`src/rtl/pci_target_burst_ctrl.sv`:
```
`default_nettype none
// =============================================================================
// Module   : pci_target_burst_ctrl
// Brief    : PCI memory target with BAR decode, programmable wait states and
//            linear bursts that disconnect on a beat limit or at the window end.
// Revision : 1.0  initial release
// =============================================================================

module pci_target_burst_ctrl #(
    parameter int                ADDR_W      = 32,
    parameter int                SIZE_LOG2   = 8,
    parameter logic [ADDR_W-1:0] BASE_ADDR   = 32'h0000_1000,
    parameter int                WAIT_STATES = 0,
    parameter int                MAX_BURST   = 8
) (
    input  logic              clk,
    input  logic              rst_n,
    input  logic              frame_n,
    input  logic              irdy_n,
    input  logic [ADDR_W-1:0] ad_in,
    input  logic [3:0]        cbe_n,
    output logic              devsel_n,
    output logic              trdy_n,
    output logic              stop_n,
    output logic              re,
    output logic              we,
    output logic [ADDR_W-1:0] addr,
    output logic [3:0]        be
);

    localparam logic [3:0] c_cmd_mem_rd = 4'b0110;
    localparam logic [3:0] c_cmd_mem_wr = 4'b0111;

    localparam int c_beat_w = (MAX_BURST > 1) ? $clog2(MAX_BURST) : 1;
    localparam logic [c_beat_w-1:0] c_beat_last = c_beat_w'(MAX_BURST - 1);

    // Reads need at least one wait state for the AD bus turnaround.
    localparam logic [3:0] c_wait_wr = 4'(WAIT_STATES);
    localparam logic [3:0] c_wait_rd = (WAIT_STATES == 0) ? 4'd1 : 4'(WAIT_STATES);

    typedef enum logic [2:0] {
        S_IDLE = 3'd0,
        S_BUSY = 3'd1,
        S_WAIT = 3'd2,
        S_DATA = 3'd3,
        S_STOP = 3'd4,
        S_TURN = 3'd5
    } state_t;

    state_t              r_state;
    state_t              w_state_nxt;
    logic [ADDR_W-1:0]   r_addr;
    logic [ADDR_W-1:0]   w_addr_nxt;
    logic [c_beat_w-1:0] r_beat;
    logic [c_beat_w-1:0] w_beat_nxt;
    logic [3:0]          r_wait;
    logic [3:0]          w_wait_nxt;
    logic                r_dir;
    logic                w_dir_nxt;

    logic                w_cmd_wr;
    logic                w_cmd_rd;
    logic                w_hit;
    logic [3:0]          w_wait_load;
    logic                w_win_end;
    logic                w_last;
    logic                w_bus_idle;
    logic                w_xfer;
    logic                w_unused_ad;

    assign w_cmd_wr    = (cbe_n == c_cmd_mem_wr);
    assign w_cmd_rd    = (cbe_n == c_cmd_mem_rd);
    assign w_hit       = (w_cmd_wr | w_cmd_rd) &&
                         (ad_in[ADDR_W-1:SIZE_LOG2] == BASE_ADDR[ADDR_W-1:SIZE_LOG2]);
    assign w_wait_load = w_cmd_wr ? c_wait_wr : c_wait_rd;
    assign w_win_end   = &r_addr[SIZE_LOG2-1:2];
    assign w_last      = (r_beat == c_beat_last) || w_win_end;
    assign w_bus_idle  = frame_n & irdy_n;
    assign w_xfer      = (r_state == S_DATA) & ~irdy_n;
    assign w_unused_ad = ^ad_in[1:0];

    assign addr = r_addr;

    always_ff @(posedge clk) begin
        if (!rst_n) begin
            r_state <= S_IDLE;
            r_addr  <= '0;
            r_beat  <= '0;
            r_wait  <= '0;
            r_dir   <= 1'b0;
        end else begin
            r_state <= w_state_nxt;
            r_addr  <= w_addr_nxt;
            r_beat  <= w_beat_nxt;
            r_wait  <= w_wait_nxt;
            r_dir   <= w_dir_nxt;
        end
    end

    always_comb begin
        w_state_nxt = r_state;
        w_addr_nxt  = r_addr;
        w_beat_nxt  = r_beat;
        w_wait_nxt  = r_wait;
        w_dir_nxt   = r_dir;
        devsel_n    = 1'b1;
        trdy_n      = 1'b1;
        stop_n      = 1'b1;
        re          = 1'b0;
        we          = 1'b0;
        be          = 4'h0;

        case (r_state)
            S_IDLE, S_TURN: begin
                w_state_nxt = S_IDLE;
                if (!frame_n) begin
                    if (w_hit) begin
                        w_addr_nxt = {ad_in[ADDR_W-1:2], 2'b00};
                        w_dir_nxt  = w_cmd_wr;
                        w_beat_nxt = '0;
                        // The WAIT state is entered once per wait cycle; zero waits skips it.
                        if (w_wait_load == 4'd0) begin
                            w_state_nxt = S_DATA;
                        end else begin
                            w_state_nxt = S_WAIT;
                            w_wait_nxt  = w_wait_load - 4'd1;
                        end
                    end else begin
                        w_state_nxt = S_BUSY;
                    end
                end
            end

            S_BUSY: begin
                if (w_bus_idle) begin
                    w_state_nxt = S_IDLE;
                end
            end

            S_WAIT: begin
                devsel_n = 1'b0;
                if (w_bus_idle) begin
                    w_state_nxt = S_IDLE;
                end else if (r_wait == 4'd0) begin
                    w_state_nxt = S_DATA;
                end else begin
                    w_wait_nxt = r_wait - 4'd1;
                end
            end

            S_DATA: begin
                devsel_n = 1'b0;
                trdy_n   = 1'b0;
                stop_n   = ~w_last;
                be       = ~cbe_n;
                re       = w_xfer & ~r_dir;
                we       = w_xfer & r_dir;
                if (w_bus_idle) begin
                    w_state_nxt = S_IDLE;
                end else if (w_xfer) begin
                    // Holding the address at the window end keeps it inside the BAR.
                    if (!w_win_end) begin
                        w_addr_nxt = r_addr + ADDR_W'(4);
                    end
                    if (!w_last) begin
                        w_beat_nxt = r_beat + c_beat_w'(1);
                    end
                    if (frame_n) begin
                        w_state_nxt = S_TURN;
                    end else if (w_last) begin
                        w_state_nxt = S_STOP;
                    end
                end
            end

            S_STOP: begin
                devsel_n = 1'b0;
                stop_n   = 1'b0;
                if (w_bus_idle) begin
                    w_state_nxt = S_IDLE;
                end else if (frame_n) begin
                    w_state_nxt = S_TURN;
                end
            end

            default: begin
                w_state_nxt = S_IDLE;
            end
        endcase
    end

endmodule

`default_nettype wire

```
`config.mk`:
```
export PLATFORM = ihp-sg13g2
export DESIGN_NAME = pci_target_burst_ctrl
export DESIGN_NICKNAME = d
export VERILOG_FILES = /design/src/rtl/pci_target_burst_ctrl.sv
export SDC_FILE = /design/constraint.sdc
export NUM_CORES = 1
export LEC_CHECK = 0
export BUFFER_PORTS_ARGS = -buffer_cell sg13g2_buf_2
export CORE_ASPECT_RATIO = 2
export CORE_MARGIN = 20
export CORE_UTILIZATION = 45
export CTS_CLUSTER_DIAMETER = 100
export CTS_CLUSTER_SIZE = 8
export DETAILED_ROUTE_END_ITERATION = 12
export GPL_TIMING_DRIVEN = 0
export HOLD_SLACK_MARGIN = 0.15
export PLACE_DENSITY = 0.73
export SYNTH_ARGS = -nofsm -noshare
export SYNTH_HDL_FRONTEND = slang
export SYNTH_SLANG_ARGS = --single-unit
```
`constraint.sdc`:
```
create_clock -name clk -period 1.3 [get_ports clk]
set_input_delay 0.065 -clock clk [delete_from_list [all_inputs] [get_ports clk]]
set_output_delay 0.065 -clock clk [all_outputs]
set_load 0.02 [all_outputs]
```
==> results of run 1 <==
logic make-up after synthesis:
group	Yosys count	share of synthesized area (%)
buffers and inverters	28	5.675
and+or+nand+nor	123	29.20
AOI/OAI and AO/OA	50	12.81
other	2	0.3662
muxes	2	0.9154
DFF	41	50.67
xor gates and xnor gates	1	0.3662
flip-flops by register name, indices dropped and copies added, names as in the netlist:
register,flops
addr,30
r_wait,4
r_beat,3
r_state,3
r_dir,1
what timing repair did:
item                                    4_1_cts  5_1_grt
endpoints found under the setup margin       46       38
setup buffers                                24        4
endpoints found under the hold margin        11        1
pin swaps                                    12       10
resized for setup                            28        9
hold buffers                                  7        1
gates cloned                                  0        0
placed cells by master (no fill, tap or decap):
master,synthesis,routed
nand4_1,8,8
tiehi,1,41
nand3_1,10,10
nand2b_1,5,5
and4_1,1,1
and3_1,1,1
nor3_1,13,11
mux2_1,2,2
nand2_1,11,11
buf_1,8,28
and2_1,31,31
inv_1,13,20
a21o_1,4,4
nor2b_2,1,1
inv_8,0,1
a22oi_1,7,7
buf_2,2,86
a221oi_1,5,5
nor3_2,0,2
dfrbpq_2,0,4
nor2_1,16,14
nand3b_1,5,5
xor2_1,1,1
nor2b_1,5,5
nand2b_2,2,2
or2_1,3,3
nor2_2,3,5
o21ai_1,22,22
dfrbpq_1,41,37
tielo,1,2
a21oi_1,12,12
dlygate4sd3_1,0,8
nor4_2,1,1
buf_4,3,14
or4_1,1,1
nor4_1,6,6
buf_8,1,4
area by class of cell:
type | count | area [µm²] | share of cell area, %
inverter | 14 | 88.91 | 1.586
multi-input combinational | 176 | 1738 | 31.01
clock buffer | 9 | 130.6 | 2.331
tie | 43 | 312.1 | 5.568
buffer | 13 | 143.3 | 2.557
timing repair buffer | 118 | 1138 | 20.30
sequential | 41 | 2016 | 35.97
clock inverter | 7 | 38.10 | 0.6798
layer usage:
metal   routed length, µm  share of wire, %  vias to the layer above  track usage, %
Metal5                  0                 0                        -               0
Metal4                759               7.8                        0          0.3237
Metal3               3031                31                      115           8.097
Metal2               5963                61                      925           24.36
Metal1                  -                 -                     1198               -
worst min-delay path by stage:
stage          cells after the start                  start                      end
2_1_floorplan                      1                frame_n  r_state[2]$_SDFFE_PN0P_
5_1_grt                            5               ad_in[5]     addr[5]$_SDFFE_PN0P_
3_5_place_dp                       1  addr[17]$_SDFFE_PN0P_    addr[17]$_SDFFE_PN0P_
6_report                           5               ad_in[5]     addr[5]$_SDFFE_PN0P_
4_1_cts                            3              ad_in[10]    addr[10]$_SDFFE_PN0P_
3_3_place_gp                       1  addr[19]$_SDFFE_PN0P_    addr[19]$_SDFFE_PN0P_
power groups by stage:
| stage | combinational, mW | clock [mW] | sequential [mW] |
|---|---|---|---|
| after CTS | 0.265 | 0.586 | 1.73 |
| after global placement | 0.206 | 0 | 1.75 |
| after detailed placement | 0.220 | 0 | 1.75 |
| final | 0.268 | 0.566 | 1.74 |
| after floorplan | 0.132 | 0 | 1.75 |
| after global routing | 0.292 | 0.637 | 1.73 |
Yosys cell counts, types with 4 or more instances:
library cell | count | share of area, %
nand3b_1 | 5 | 1.6
and2_1 | 31 | 7.1
nand2_1 | 11 | 2.0
nor2_1 | 16 | 2.9
a22oi_1 | 7 | 1.9
buf_1 | 8 | 1.5
o21ai_1 | 22 | 5.0
nor4_1 | 6 | 1.6
nand3_1 | 10 | 2.3
inv_1 | 13 | 1.8
dfrbpq_1 | 41 | 51
a221oi_1 | 5 | 1.8
nor3_1 | 13 | 3.0
a21oi_1 | 12 | 2.7
nand2b_1 | 5 | 1.1
nand4_1 | 8 | 2.2
nor2b_1 | 5 | 1.1
a21o_1 | 4 | 1.3
tightest hold or removal path: stages:
cell     delay [ps]
buf_2            60
and2_1           60
o21ai_1          90
a21o_1           70
o21ai_1          40
stage by stage:
| step | cell area, µm² | setup TNS [ps] | hold slack (ps) |
|---|---|---|---|
| 2_1_floorplan | 4262 | 0 | 146.4 |
| 3_3_place_gp | 4942 | -698.9 | 262.8 |
| 3_5_place_dp | 5044 | -15470 | 265.3 |
| 4_1_cts | 5617 | -68.55 | 61.25 |
| 5_1_grt | 5605 | 0 | 164.6 |
| 6_report | 5605 | 0 | 179.8 |
==> flow_results.org, run 1 <==
** Pwr
- Across the VDD grid, the largest voltage drop is 4.433 mV.
- Power spent charging and discharging nets :: 448.0 µW
- For this design the ratio of total power to cell area is 458.4 mW/mm².
- Part of the power in combinational logic :: 10.4%
- The completed layout was analyzed and its total power is 2.569 mW.
- Part of the total power dissipated in sequential elements :: 67.5%
- Design internal power :: 2.121 mW
- Leakage power :: 208.7 nW
- Part of the power in the clock network :: 22.0%
- Sw Ratio :: 17.44%

** Worst setup path
- Crit Path Class :: input port to register
- Crit. path cell count :: 10
- Measured in cells, the most critical reg-to-reg path has a length of 9.
- Together, buffers and inverters on the worst path number 5.
- Required time of the critical path :: 1400 ps
- Cell family contributing the most delay on the critical path :: buffers and inverters
- CP endpoint :: r_state[1]$_SDFFE_PN0P_
- Start of the worst register-to-register path :: r_state[2]$_SDFFE_PN0P_
- Critical path's largest stage delay :: 340 ps
- Slowest cell on the critical path :: dlygate4sd3_1
- Capturing point of the worst reg2reg path :: r_beat[1]$_SDFFE_PN0P_
- Critical path startpoint category :: input port
- In this run the worst path has a maximum fanout of 8.
- Endpoint class of the critical path :: register
- Startpoint of the most critical setup path :: irdy_n
- In this run the register-to-register setup slack is 80 ps.
- Worst path cell trace :: dlygate4sd3_1 -> buf_2 -> buf_1 -> buf_2 -> nor2b_1 -> mux2_1 -> a221oi_1 -> buf_1 -> o21ai_1 -> a21oi_1
- Data arrives at the worst endpoint at 1320 ps.

** Synthesis
- Post-synthesis cell type count :: 34
- Yosys Warn Count :: 1
- Sequential-to-total area share from yosys stat :: 50.67%
- Post-synthesis instance total :: 247
- Mean cell area of the mapped netlist :: 16.05 µm²
- Post-synthesis cell area :: 0.003964 mm²
- Number of synthesized register bits :: 41
- Among all flip-flop cells after synthesis, the most frequent one is dfrbpq_1.

** Layout
- Core occupancy in the finished layout :: 66.32%
- Fraction of final layout cells with drive strength greater than 1 :: 28.50%
- The net count of the finished layout is 456.
- The layout has 447 filler cells.
- Excluding fillers, the count of instances in the completed layout stands at 421.
- Compared with the post-synthesis result, the final layout area differs by 41.37%.
- Ant. Diodes :: 0

** Floorplanning
- 81 I/O pins were placed.
- For this configuration, the core starts out at a cell density of 46.91%.
- Area of the core :: 0.008451 mm²
- After floorplanning, the core was divided into 34 placement rows.
- Measured along the y axis, the die boundary spans 172.7 µm.
- Number of tap cells added at floorplan :: 0
- Full die area :: 0.01837 mm²
- Die X-Extent :: 106.4 µm

** Clocking
- Clock-pin slew on the worst setup and hold paths :: 50 ps
- CTS root buf :: buf_4
- Level count of the clock H-tree :: 3
- Counting the buffers created by CTS gives 9.
- At the later pin of the worst-skew pair, clock insertion delay measures 230 ps.
- The clock net in this run drives a total of 41 sinks.
- The longest clock path from root to sink contains 2 buffers.
- TritonCTS built the clock tree.

** Timing
- Unrepaired setup endpoints after global routing :: false
- Between clock sinks in the finished design, the worst skew comes to 4.938 ps.
- In the finished design, the share of the clock period the worst path needs comes to 94.05%.
- Clock period minus worst slack :: 1223 ps
- Hold violation total from the final report :: 0
- Upper clock frequency limit :: 0.8179 GHz
- Final worst setup slack :: 77.40 ps
- Worst relative slew slack :: 87.78%
- The final-report max-slew violation count is 0.
- Finish-stage setup viols :: 0
- Number of max-fanout violations in the final report :: 0
- At the pin with the least slew margin, the transition time is 306.4 ps.

** Routing
- Total via count after detailed routing :: 2238
- Average via count per standard cell :: 5.316
- Detailed Route Iter0 Violations :: 149
- After detailed routing, the average wire length per cell comes to 23.17 µm.
- Drt pass-1 iters :: 4
- After detailed routing, the number of remaining DRC violations is 0.
- Antenna-violating nets left :: 0
- Post-detailed-routing wire length :: 9754 µm

** Global route
- Global routing used 7.642% of the available tracks.
- Summed over all layers, the global routing overflow is 0.
- The via count of the first global-routing pass came to 2169.
- First-pass GRT wire length :: 14640 µm
- Antenna violations before repair :: 0
- Entering global routing, the biggest net connects 9 pins.

** Min path
- Worst min-delay path category :: input port to register

** Status
- The run finished with clean final reports.

** Run
- The tool flagged a number of max-cap violations equal to 0.

** Placed design
- Post-placement cell count :: 377
- At the placement stage, the worst setup path has a slack of -521.3 ps.
- Detailed Place HPWL :: 7782 µm
- At the end of routability-driven placement, the weighted congestion stood at 0.5038.
- Number of buffer cells added on primary ports :: 75
(Power assumes the default switching activity.)
==> run 2, diff against run 1 <==
ABC_AREA = 1   (was unset)
PLACE_DENSITY = 0.71   (was 0.73)
==> run 2 against run 1 <==
Effect of this change: the run now ends with negative setup slack unresolved; critical path depth up 14; via count up 35%; utilization up 5.2 points; flip-flop and latch count unchanged; synthesized cell count up 25%; clock-buffer cell count unchanged; critical path type is now register to register; non-clock buffer count up 49; largest cell class is now multi-input gates.
==> flow_results.org, run 2 <==
** Placed design
- The final HPWL from detailed placement was 8844 µm (+14%).
- The number of I/O port buffers is 75 (unchanged).
- The count of placed standard cells including taps came to 436 (+16%).
- Setup Slack @ Placement :: -1150 ps (-628.3 ps)
- The global placement routability congestion was 0.5132 (+1.9%).

** Timing
- The final worst setup slack came to -908.3 ps (-985.7 ps).
- Worst slew pin tran :: 257.2 ps (-49.23 ps)
- The max-fanout violation count was 0 (unchanged).
- Clock period minus worst slack :: 2208 ps (+985.7 ps)
- Unrepaired setup endpoints after global routing :: true
- The worst clock skew came to 5.218 ps (+0.2807 ps).
- Hold violation total from the final report :: 0 (unchanged)
- The headroom to the max-slew limit came to 89.74% (+2.0 points).
- Upper clock frequency limit :: 0.4528 GHz (-45%)
- The final-report max-slew violation count was 0 (unchanged).
- The share of the cycle needed by the critical path after routing is 169.9% (+76 points).
- Finish-stage setup viols :: 28 (+28)

** Min path
- The min-delay analysis places its worst path in the category input port to register.

** Layout
- The number of flip-flops under the largest register name came to 30 (unchanged).
- Ant. Diodes :: 0 (unchanged)
- The fraction of layout instances using a drive strength above 1 is 31.46% (+3.0 points).
- The library cells used most frequently in the layout, excluding fill and tap cells, are 90 x buf_2, 69 x buf_1, 41 x inv_1, 41 x tiehi, 36 x dfrbpq_1.
- Core occupancy in the finished layout :: 71.51% (+5.2 points)
- The post-route non-filler standard cell count is 534 (+27%).
- The net total in the final layout came to 569 (+25%).
- The count of fill cells added during filler insertion was 474 (+6.0%).
- Area overhead of the layout relative to synthesis :: 55.10%
- The library cell used most frequently in the layout, excluding fill and tap cells, is buf_2.

** Floorplanning
- Full die area :: 0.01957 mm² (+6.5%)
- The floorplan die width is 109.4 µm (+2.9%).
- Number of tap cells added at floorplan :: 0 (unchanged)
- Effective utilization at floorplan :: 46.10% (-0.81 points)
- I/O Pins :: 81 (unchanged)
- Std-Cell Rows :: 36 (+5.9%)
- The area of the core was 0.009406 mm² (+11%).
- The height of the chip is 178.8 µm (+3.5%).

** Clocking
- The clock net sink count is 41 (unchanged).
- Number of buffers on the longest clock path :: 2 (unchanged)
- The insertion delay to the later sink of the worst-skew pair was 230 ps (about the same).
- The root buffer cell chosen for the clock tree is buf_4.
- The number of CTS-inserted buffers came to 9 (unchanged).
- Clock-pin slew on the worst setup and hold paths :: 50 ps (about the same)
- Clock tree from TritonCTS :: built
- Level count of the clock H-tree :: 3 (unchanged)

** Pwr
- Overall power of the completed layout :: 3.131 mW (+22%)
- The leakage power is 207.4 nW (-0.62%).
- The maximum vdd drop is 8.262 mV (+86%).
- PD cells :: 465.4 mW/mm² (+1.5%)

** Status
- The run finished, with violations left.
- Violations in the final reports :: negative setup slack

** Worst setup path
- Cell type with the highest occurrence count on the critical path :: buf_1
- Required time of the critical path :: 1390 ps (about the same)
- Crit Path Class :: register to register
- Critical path startpoint category :: register
- The arrival time at the worst endpoint came to 2300 ps (+980 ps).
- The signal on the critical path passes through inv_4 -> nor3_2 -> nand4_1 -> buf_1 -> buf_1 -> buf_1 -> buf_1 -> buf_1 -> buf_1 -> buf_1 -> buf_1 -> buf_1 -> buf_1 -> buf_1 -> buf_1 -> buf_1 -> buf_1 -> buf_1 -> buf_1 -> buf_1 -> buf_1 -> nor2_2 -> o21ai_1 -> a221oi_1.
- The maximum cell stage delay along the critical path was 210 ps (-130 ps).
- Buffers and inverters on the worst path :: 19 (+14)
- Top fanout value on the critical path :: 3 (-5)
- The cell family contributing the most delay on the critical path is buffers and inverters.
- Endpoint class of the critical path :: register
- Among all stages on the critical path, the largest delay is contributed by dfrbpq_2.

** Routing
- The number of remaining DRC errors came to 0 (unchanged).
- Antenna-violating nets left :: 0 (unchanged)
- Metal4 wirelength from detailed routing :: 1135 µm (+50%)
- Drt pass-1 iters :: 4 (unchanged)
- The starting DRC count in detailed routing was 216 (+45%).
- The via total after detailed routing is 3025 (+35%).
- Post-detailed-routing wire length :: 12890 µm (+32%)
- Routed wire per std cell :: 24.13 µm (+4.1%)
- The Metal3 routed wirelength came to 4117 µm (+36%).
- Length of routed wiring on Metal2 :: 7628 µm (+28%)
- The via count normalized by instance count came to 5.665 (+6.6%).

** Synthesis
- The most used flip-flop cell after synthesis is dfrbpq_1.
- In the post-synthesis netlist, the cell with the most instances is inv_1.
- The synthesized design spends more area on one cell type than any other, namely dfrbpq_1.
- The number of flip-flops and latches in the synthesized netlist was 41 (unchanged).
- The number of warnings issued by yosys was 1 (unchanged).
- Top cell type's share of synthesized area :: 46.32% (-4.3 points)
- Post-synthesis instance total :: 309 (+25%)
- Top cells by instance count after synthesis :: 43 x inv_1, 41 x dfrbpq_1, 40 x nand2_1
- The mean instance size in the synthesized netlist was 14.03 µm² (-13%).
- Sorting the synthesized cells by area gives the leading types as dfrbpq_1 46%, a21oi_1 7.3%, o21ai_1 6.9%.
- The post-synthesis cell area is 0.004336 mm² (+9.4%).
- The portion of the post-synthesis area used by sequential elements was 46.32% (-4.3 points).
- The number of distinct library cell variants in the gate-level netlist after synthesis came to 30 (-12%).

** Global route
- Metal3 track demand over resource :: 9.502% (+1.4 points)
- Vias in the first global route :: 2572 (+19%)
- The Metal2 demand-to-capacity share in global routing was 26.20% (+1.8 points).
- The initial antenna violation count came to 0 (unchanged).
- Remaining global-route overflow :: 0 (unchanged)
- The routing usage on Metal4 is 0.3543% (+0.031 points).
- The total global routing track utilization came to 8.354% (+0.71 points).
- The wire length of the first global-routing pass was 17380 µm (+19%).
- The global routing stage identified its most utilized layer as Metal2.
- The pin count of the biggest net entering global routing was 9 (unchanged).

** Run
- Max-capacitance violation count :: 0 (unchanged)
run 2: worst register-to-register path, stage delays in order (launching register included):
cell and delay [ps]:
dfrbpq_2 210, inv_4 30, nor3_2 110, nand4_1 140
buf_1 100, buf_1 70, buf_1 60, buf_1 70
buf_1 80, buf_1 80, buf_1 80, buf_1 70
buf_1 70, buf_1 70, buf_1 70, buf_1 70
buf_1 70, buf_1 70, buf_1 60, buf_1 80
buf_1 80, buf_1 80, nor2_2 50, o21ai_1 80
a221oi_1 130
run 2: logic make-up after synthesis:
group / synth area share (%)
AO/OA/AOI/OAI: 16.74
XOR/XNOR: 4.017
buffers and inverters: 7.824
flip-flops: 46.32
other: 0.3347
AND/OR/NAND/NOR: 24.77
run 2: area by class of cell:
type,count,area (µm²),share of cell area (%)
multi-input cells,210,2130,31.67
flip-flops and latches,41,2018,30.00
repair buffers,168,1675,24.90
tie cells,43,312.1,4.640
inverters,44,283.0,4.208
plain buffers,12,139.7,2.077
clock buffers,9,130.6,1.942
clock inverters,7,38.10,0.5665
run 2: repair_timing:
action	CTS	global route
pin swaps	20	33
resized for setup	22	62
endpoints found under the hold margin	10	0
hold buffers	9	0
endpoints found under the setup margin	39	41
setup buffers	50	34
run 2: path summary, 6_finish.rpt:
check	to	startpoint	depth (start not counted)	slack, ps
max	addr[10]$_SDFFE_PN0P_	addr[4]$_SDFFE_PN0P_	24	-910
min	addr[5]$_SDFFE_PN0P_	ad_in[5]	4	170
max reg2reg	addr[10]$_SDFFE_PN0P_	addr[4]$_SDFFE_PN0P_	24	-910
min reg2reg	addr[16]$_SDFFE_PN0P_	addr[16]$_SDFFE_PN0P_	1	300
run 2: routing by layer:
layer,share of wire (%),up-vias
Metal2,59,1376
Metal1,-,1463
Metal4,8.8,2
Metal3,32,184
Metal5,0.031,-
run 2: power breakdown:
group,switching (mW),internal (mW)
Combinational,0.384,0.311
Sequential,0.0517,1.80
Clock,0.310,0.271
Total,0.747,2.38
run 2: through the flow:
| stage | instance area, µm² | TNS, ps | hold WS (ps) |
|---|---|---|---|
| 2_1_floorplan | 4659 | -5232 | 170.7 |
| 3_3_place_gp | 5340 | -18250 | 245.3 |
| 3_5_place_dp | 5420 | -20600 | 247.5 |
| 4_1_cts | 6115 | -9948 | 157.9 |
| 5_1_grt | 6726 | -13660 | 190.6 |
| 6_report | 6726 | -10590 | 169.8 |
==> run 3, diff against run 2 <==
CTS_BUF_LIST = sg13g2_buf_8   (was unset)
==> run 3 against run 2 <==
Effect of this change: the flow still finishes with violations (negative setup slack); critical path type unchanged; critical endpoint is now addr[31]$_SDFFE_PN0P_; highest routed layer unchanged; global-route usage is 0.25 points higher; routed wire length is 2.5% lower; final cell count is 0.19% lower.
==> flow_results.org, run 3 (synthesized netlist as in run 2, its figures left out) <==
** Timing
- Number of max-fanout violations in the final report :: 0 (unchanged)
- The final-report max-slew violation count came to 0 (unchanged).
- The final worst setup slack came to -916.4 ps (-8.191 ps).
- The setup TNS is -11190 ps (-600.1 ps).
- Worst relative slew slack :: 90.12% (+0.38 points)
- Finish-stage setup viols :: 27 (-3.6%)
- Ratio of final minimum period to clock period :: 170.5% (+0.63 points)
- Clock period minus worst slack :: 2216 ps (+8.191 ps)
- Worst slew pin tran :: 247.8 ps (-9.405 ps)
- Worst clock skew on the final layout :: 1.923 ps (-3.295 ps)
- Hold violation total from the final report :: 0 (unchanged)
- Unrepaired setup endpoints after global routing :: true
- Upper clock frequency limit :: 0.4512 GHz (-0.37%)

** Layout
- The number of diodes was 0 (unchanged).
- Relative to the synthesized area, the layout overhead comes to 55.36%.
- The number of flip-flops under the largest register name came to 30 (unchanged).
- The post-route cell area came to 0.006737 mm² (+0.16%).
- Commonest non-fill, non-tap cells in the layout :: 87 x buf_2, 75 x buf_1, 41 x inv_1, 41 x tiehi, 37 x dfrbpq_1
- The area occupied by multi-input gates was 0.002143 mm² (+0.60%).
- The library cell used most frequently in the layout, excluding fill and tap cells, is buf_2.
- The register area is 0.002016 mm² (about the same).
- Core occupancy in the finished layout :: 71.62% (+0.12 points)
- The net total in the final layout is 568 (-0.18%).
- Number of fill cells :: 461 (-2.7%)
- Fraction of final layout cells with drive strength greater than 1 :: 30.96% (-0.50 points)

** Routing
- The Metal3 routed wirelength was 4087 µm (-0.73%).
- Average via count per standard cell :: 5.501 (-2.9%)
- Post-detailed-routing wire length :: 12560 µm (-2.5%)
- Metal4 wirelength from detailed routing :: 1066 µm (-6.1%)
- The starting DRC count in detailed routing came to 173 (-20%).
- The number of search-and-repair iterations in the first detailed-routing pass is 4 (unchanged).
- Total via count after detailed routing :: 2932 (-3.1%)
- The average wire per standard cell was 23.56 µm (-2.4%).
- Antenna-violating nets left :: 0 (unchanged)
- The number of remaining DRC errors is 0 (unchanged).
- Length of routed wiring on Metal2 :: 7381 µm (-3.2%)

** Clocking
- The insertion delay to the later sink of the worst-skew pair is 170 ps (-60 ps).
- The number of H-tree branching levels was 3 (unchanged).
- Clock tree from TritonCTS :: built
- Clock buffers created by TritonCTS :: 9 (unchanged)
- The tree is rooted in a buf_8.
- Clock sink count :: 41 (unchanged)
- The clock tree buffer depth was 2 (unchanged).
- The post-CTS clock slew at the launch and capture registers of the worst setup and hold paths is 30 ps (-20 ps).

** Global route
- Antenna violations before repair :: 0 (unchanged)
- Remaining global-route overflow :: 0 (unchanged)
- The total global routing track utilization is 8.603% (+0.25 points).
- The via count of the first global-routing pass was 2564 (-0.31%).
- The wire length of the first global-routing pass is 17770 µm (+2.2%).
- Largest net degree at the start of global routing :: 9 (unchanged)

** Floorplanning
- The initial cell density of the core was 46.10% (unchanged).
- Full die area :: 0.01957 mm² (unchanged)
- The floorplan die width is 109.4 µm (unchanged).
- The number of placed I/O pins was 81 (unchanged).
- Std-Cell Rows :: 36 (unchanged)
- Area of the core :: 0.009406 mm² (unchanged)
- The number of tap instances came to 0 (unchanged).
- Die H :: 178.8 µm (unchanged)

** Pwr
- The maximum vdd drop came to 5.715 mV (-31%).
- The leakage power came to 209.0 nW (+0.74%).
- PD cells :: 506.3 mW/mm² (+8.8%)

** Min path
- The path class of the tightest hold or removal check is input port to register.

** Worst setup path
- Crit path DAT :: 2260 ps (-40 ps)
- Endpoint class of the critical path :: register
- Top fanout value on the critical path :: 4 (+1)
- Critical path startpoint category :: register
- Required time of the critical path :: 1350 ps (-40 ps)
- Crit Path Class :: register to register

** Status
- The run finished, with violations left.
- Violations in the final reports :: negative setup slack

** Run
- The count of maximum capacitance violations was 0 (unchanged).

** Placed design
- The cell area after placement came to 0.005420 mm² (unchanged).
- GP Congestion :: 0.5132 (unchanged)
- Detailed Place HPWL :: 8844 µm (unchanged)
- Number of buffer cells added on primary ports :: 75 (unchanged)
[run 3: cell types whose count changed in the layout (fill, tap and decap cells not counted), moves of 3 or more]
cell	before	now
buf_8	6	15
buf_4	11	3
buf_1	69	75
nor2_1	17	21
nor2_2	13	9
a21oi_1	30	27
a21oi_2	7	10
buf_2	90	87
dlygate4sd3_1	8	5
[run 3: what timing repair did]
action | 4_1_cts | 5_1_grt
endpoints found under the hold margin | 6 | 0
endpoints found under the setup margin | 39 | 38
gates resized for setup | 22 | 57
hold buffers | 5 | 0
setup buffers | 51 | 39
pin swaps | 18 | 34
[run 3: metal layers]
layer   global-route usage (%)  share of wire (%)  vias to the layer above
Metal5                       0               0.18                        -
Metal2                   26.70                 59                     1330
Metal1                       -                  -                     1466
Metal3                   9.884                 33                      133
Metal4                  0.5062                8.5                        3
[run 3: stage by stage]
step / hold WS (ps) / std cells / setup slack (ps) / total power [mW]
2_1_floorplan: 170.7 / 350 / -690.0 / 2.174
3_3_place_gp: 245.3 / 425 / -1109 / 2.345
3_5_place_dp: 247.5 / 436 / -1150 / 2.363
4_1_cts: 153.0 / 499 / -820.5 / 3.289
5_1_grt: 172.6 / 533 / -1046 / 3.538
6_report: 163.8 / 533 / -916.4 / 3.411
[run 3: final cells by class]
class,count,share of cell area (%)
Clock buffer,9,3.151
Multi-Input combinational cell,210,31.81
Tie cell,43,4.632
Buffer,12,1.939
Sequential cell,41,29.92
Timing Repair Buffer,167,23.84
Inverter,44,4.148
Clock inverter,7,0.5656
[run 3: final timing paths]
path | start | end | slack, ps | depth (start not counted)
max | addr[5]$_SDFFE_PN0P_ | addr[31]$_SDFFE_PN0P_ | -920 | 18
min | ad_in[6] | addr[6]$_SDFFE_PN0P_ | 160 | 3
max reg2reg | addr[5]$_SDFFE_PN0P_ | addr[31]$_SDFFE_PN0P_ | -920 | 18
min reg2reg | addr[16]$_SDFFE_PN0P_ | addr[16]$_SDFFE_PN0P_ | 290 | 1
[run 3: report_power, final]
group	total [mW]	switching [mW]	internal, mW
Sequential	1.86	0.0520	1.81
Combinational	0.670	0.375	0.295
Clock	0.882	0.357	0.525
[run 3: critical path: stages, from the launching register on]
cell	delay [ps]
dfrbpq_2	200
inv_1	50
nor3_2	110
nand4_1	170
buf_1	130
nor3_2	110
nand4_1	130
nor3_2	110
nand4_1	100
buf_2	110
nor3_2	140
nand4_1	110
buf_2	120
nor3_2	160
nand2_1	90
nand2_1	40
nand3_1	100
nand2_1	60
a21oi_2	50
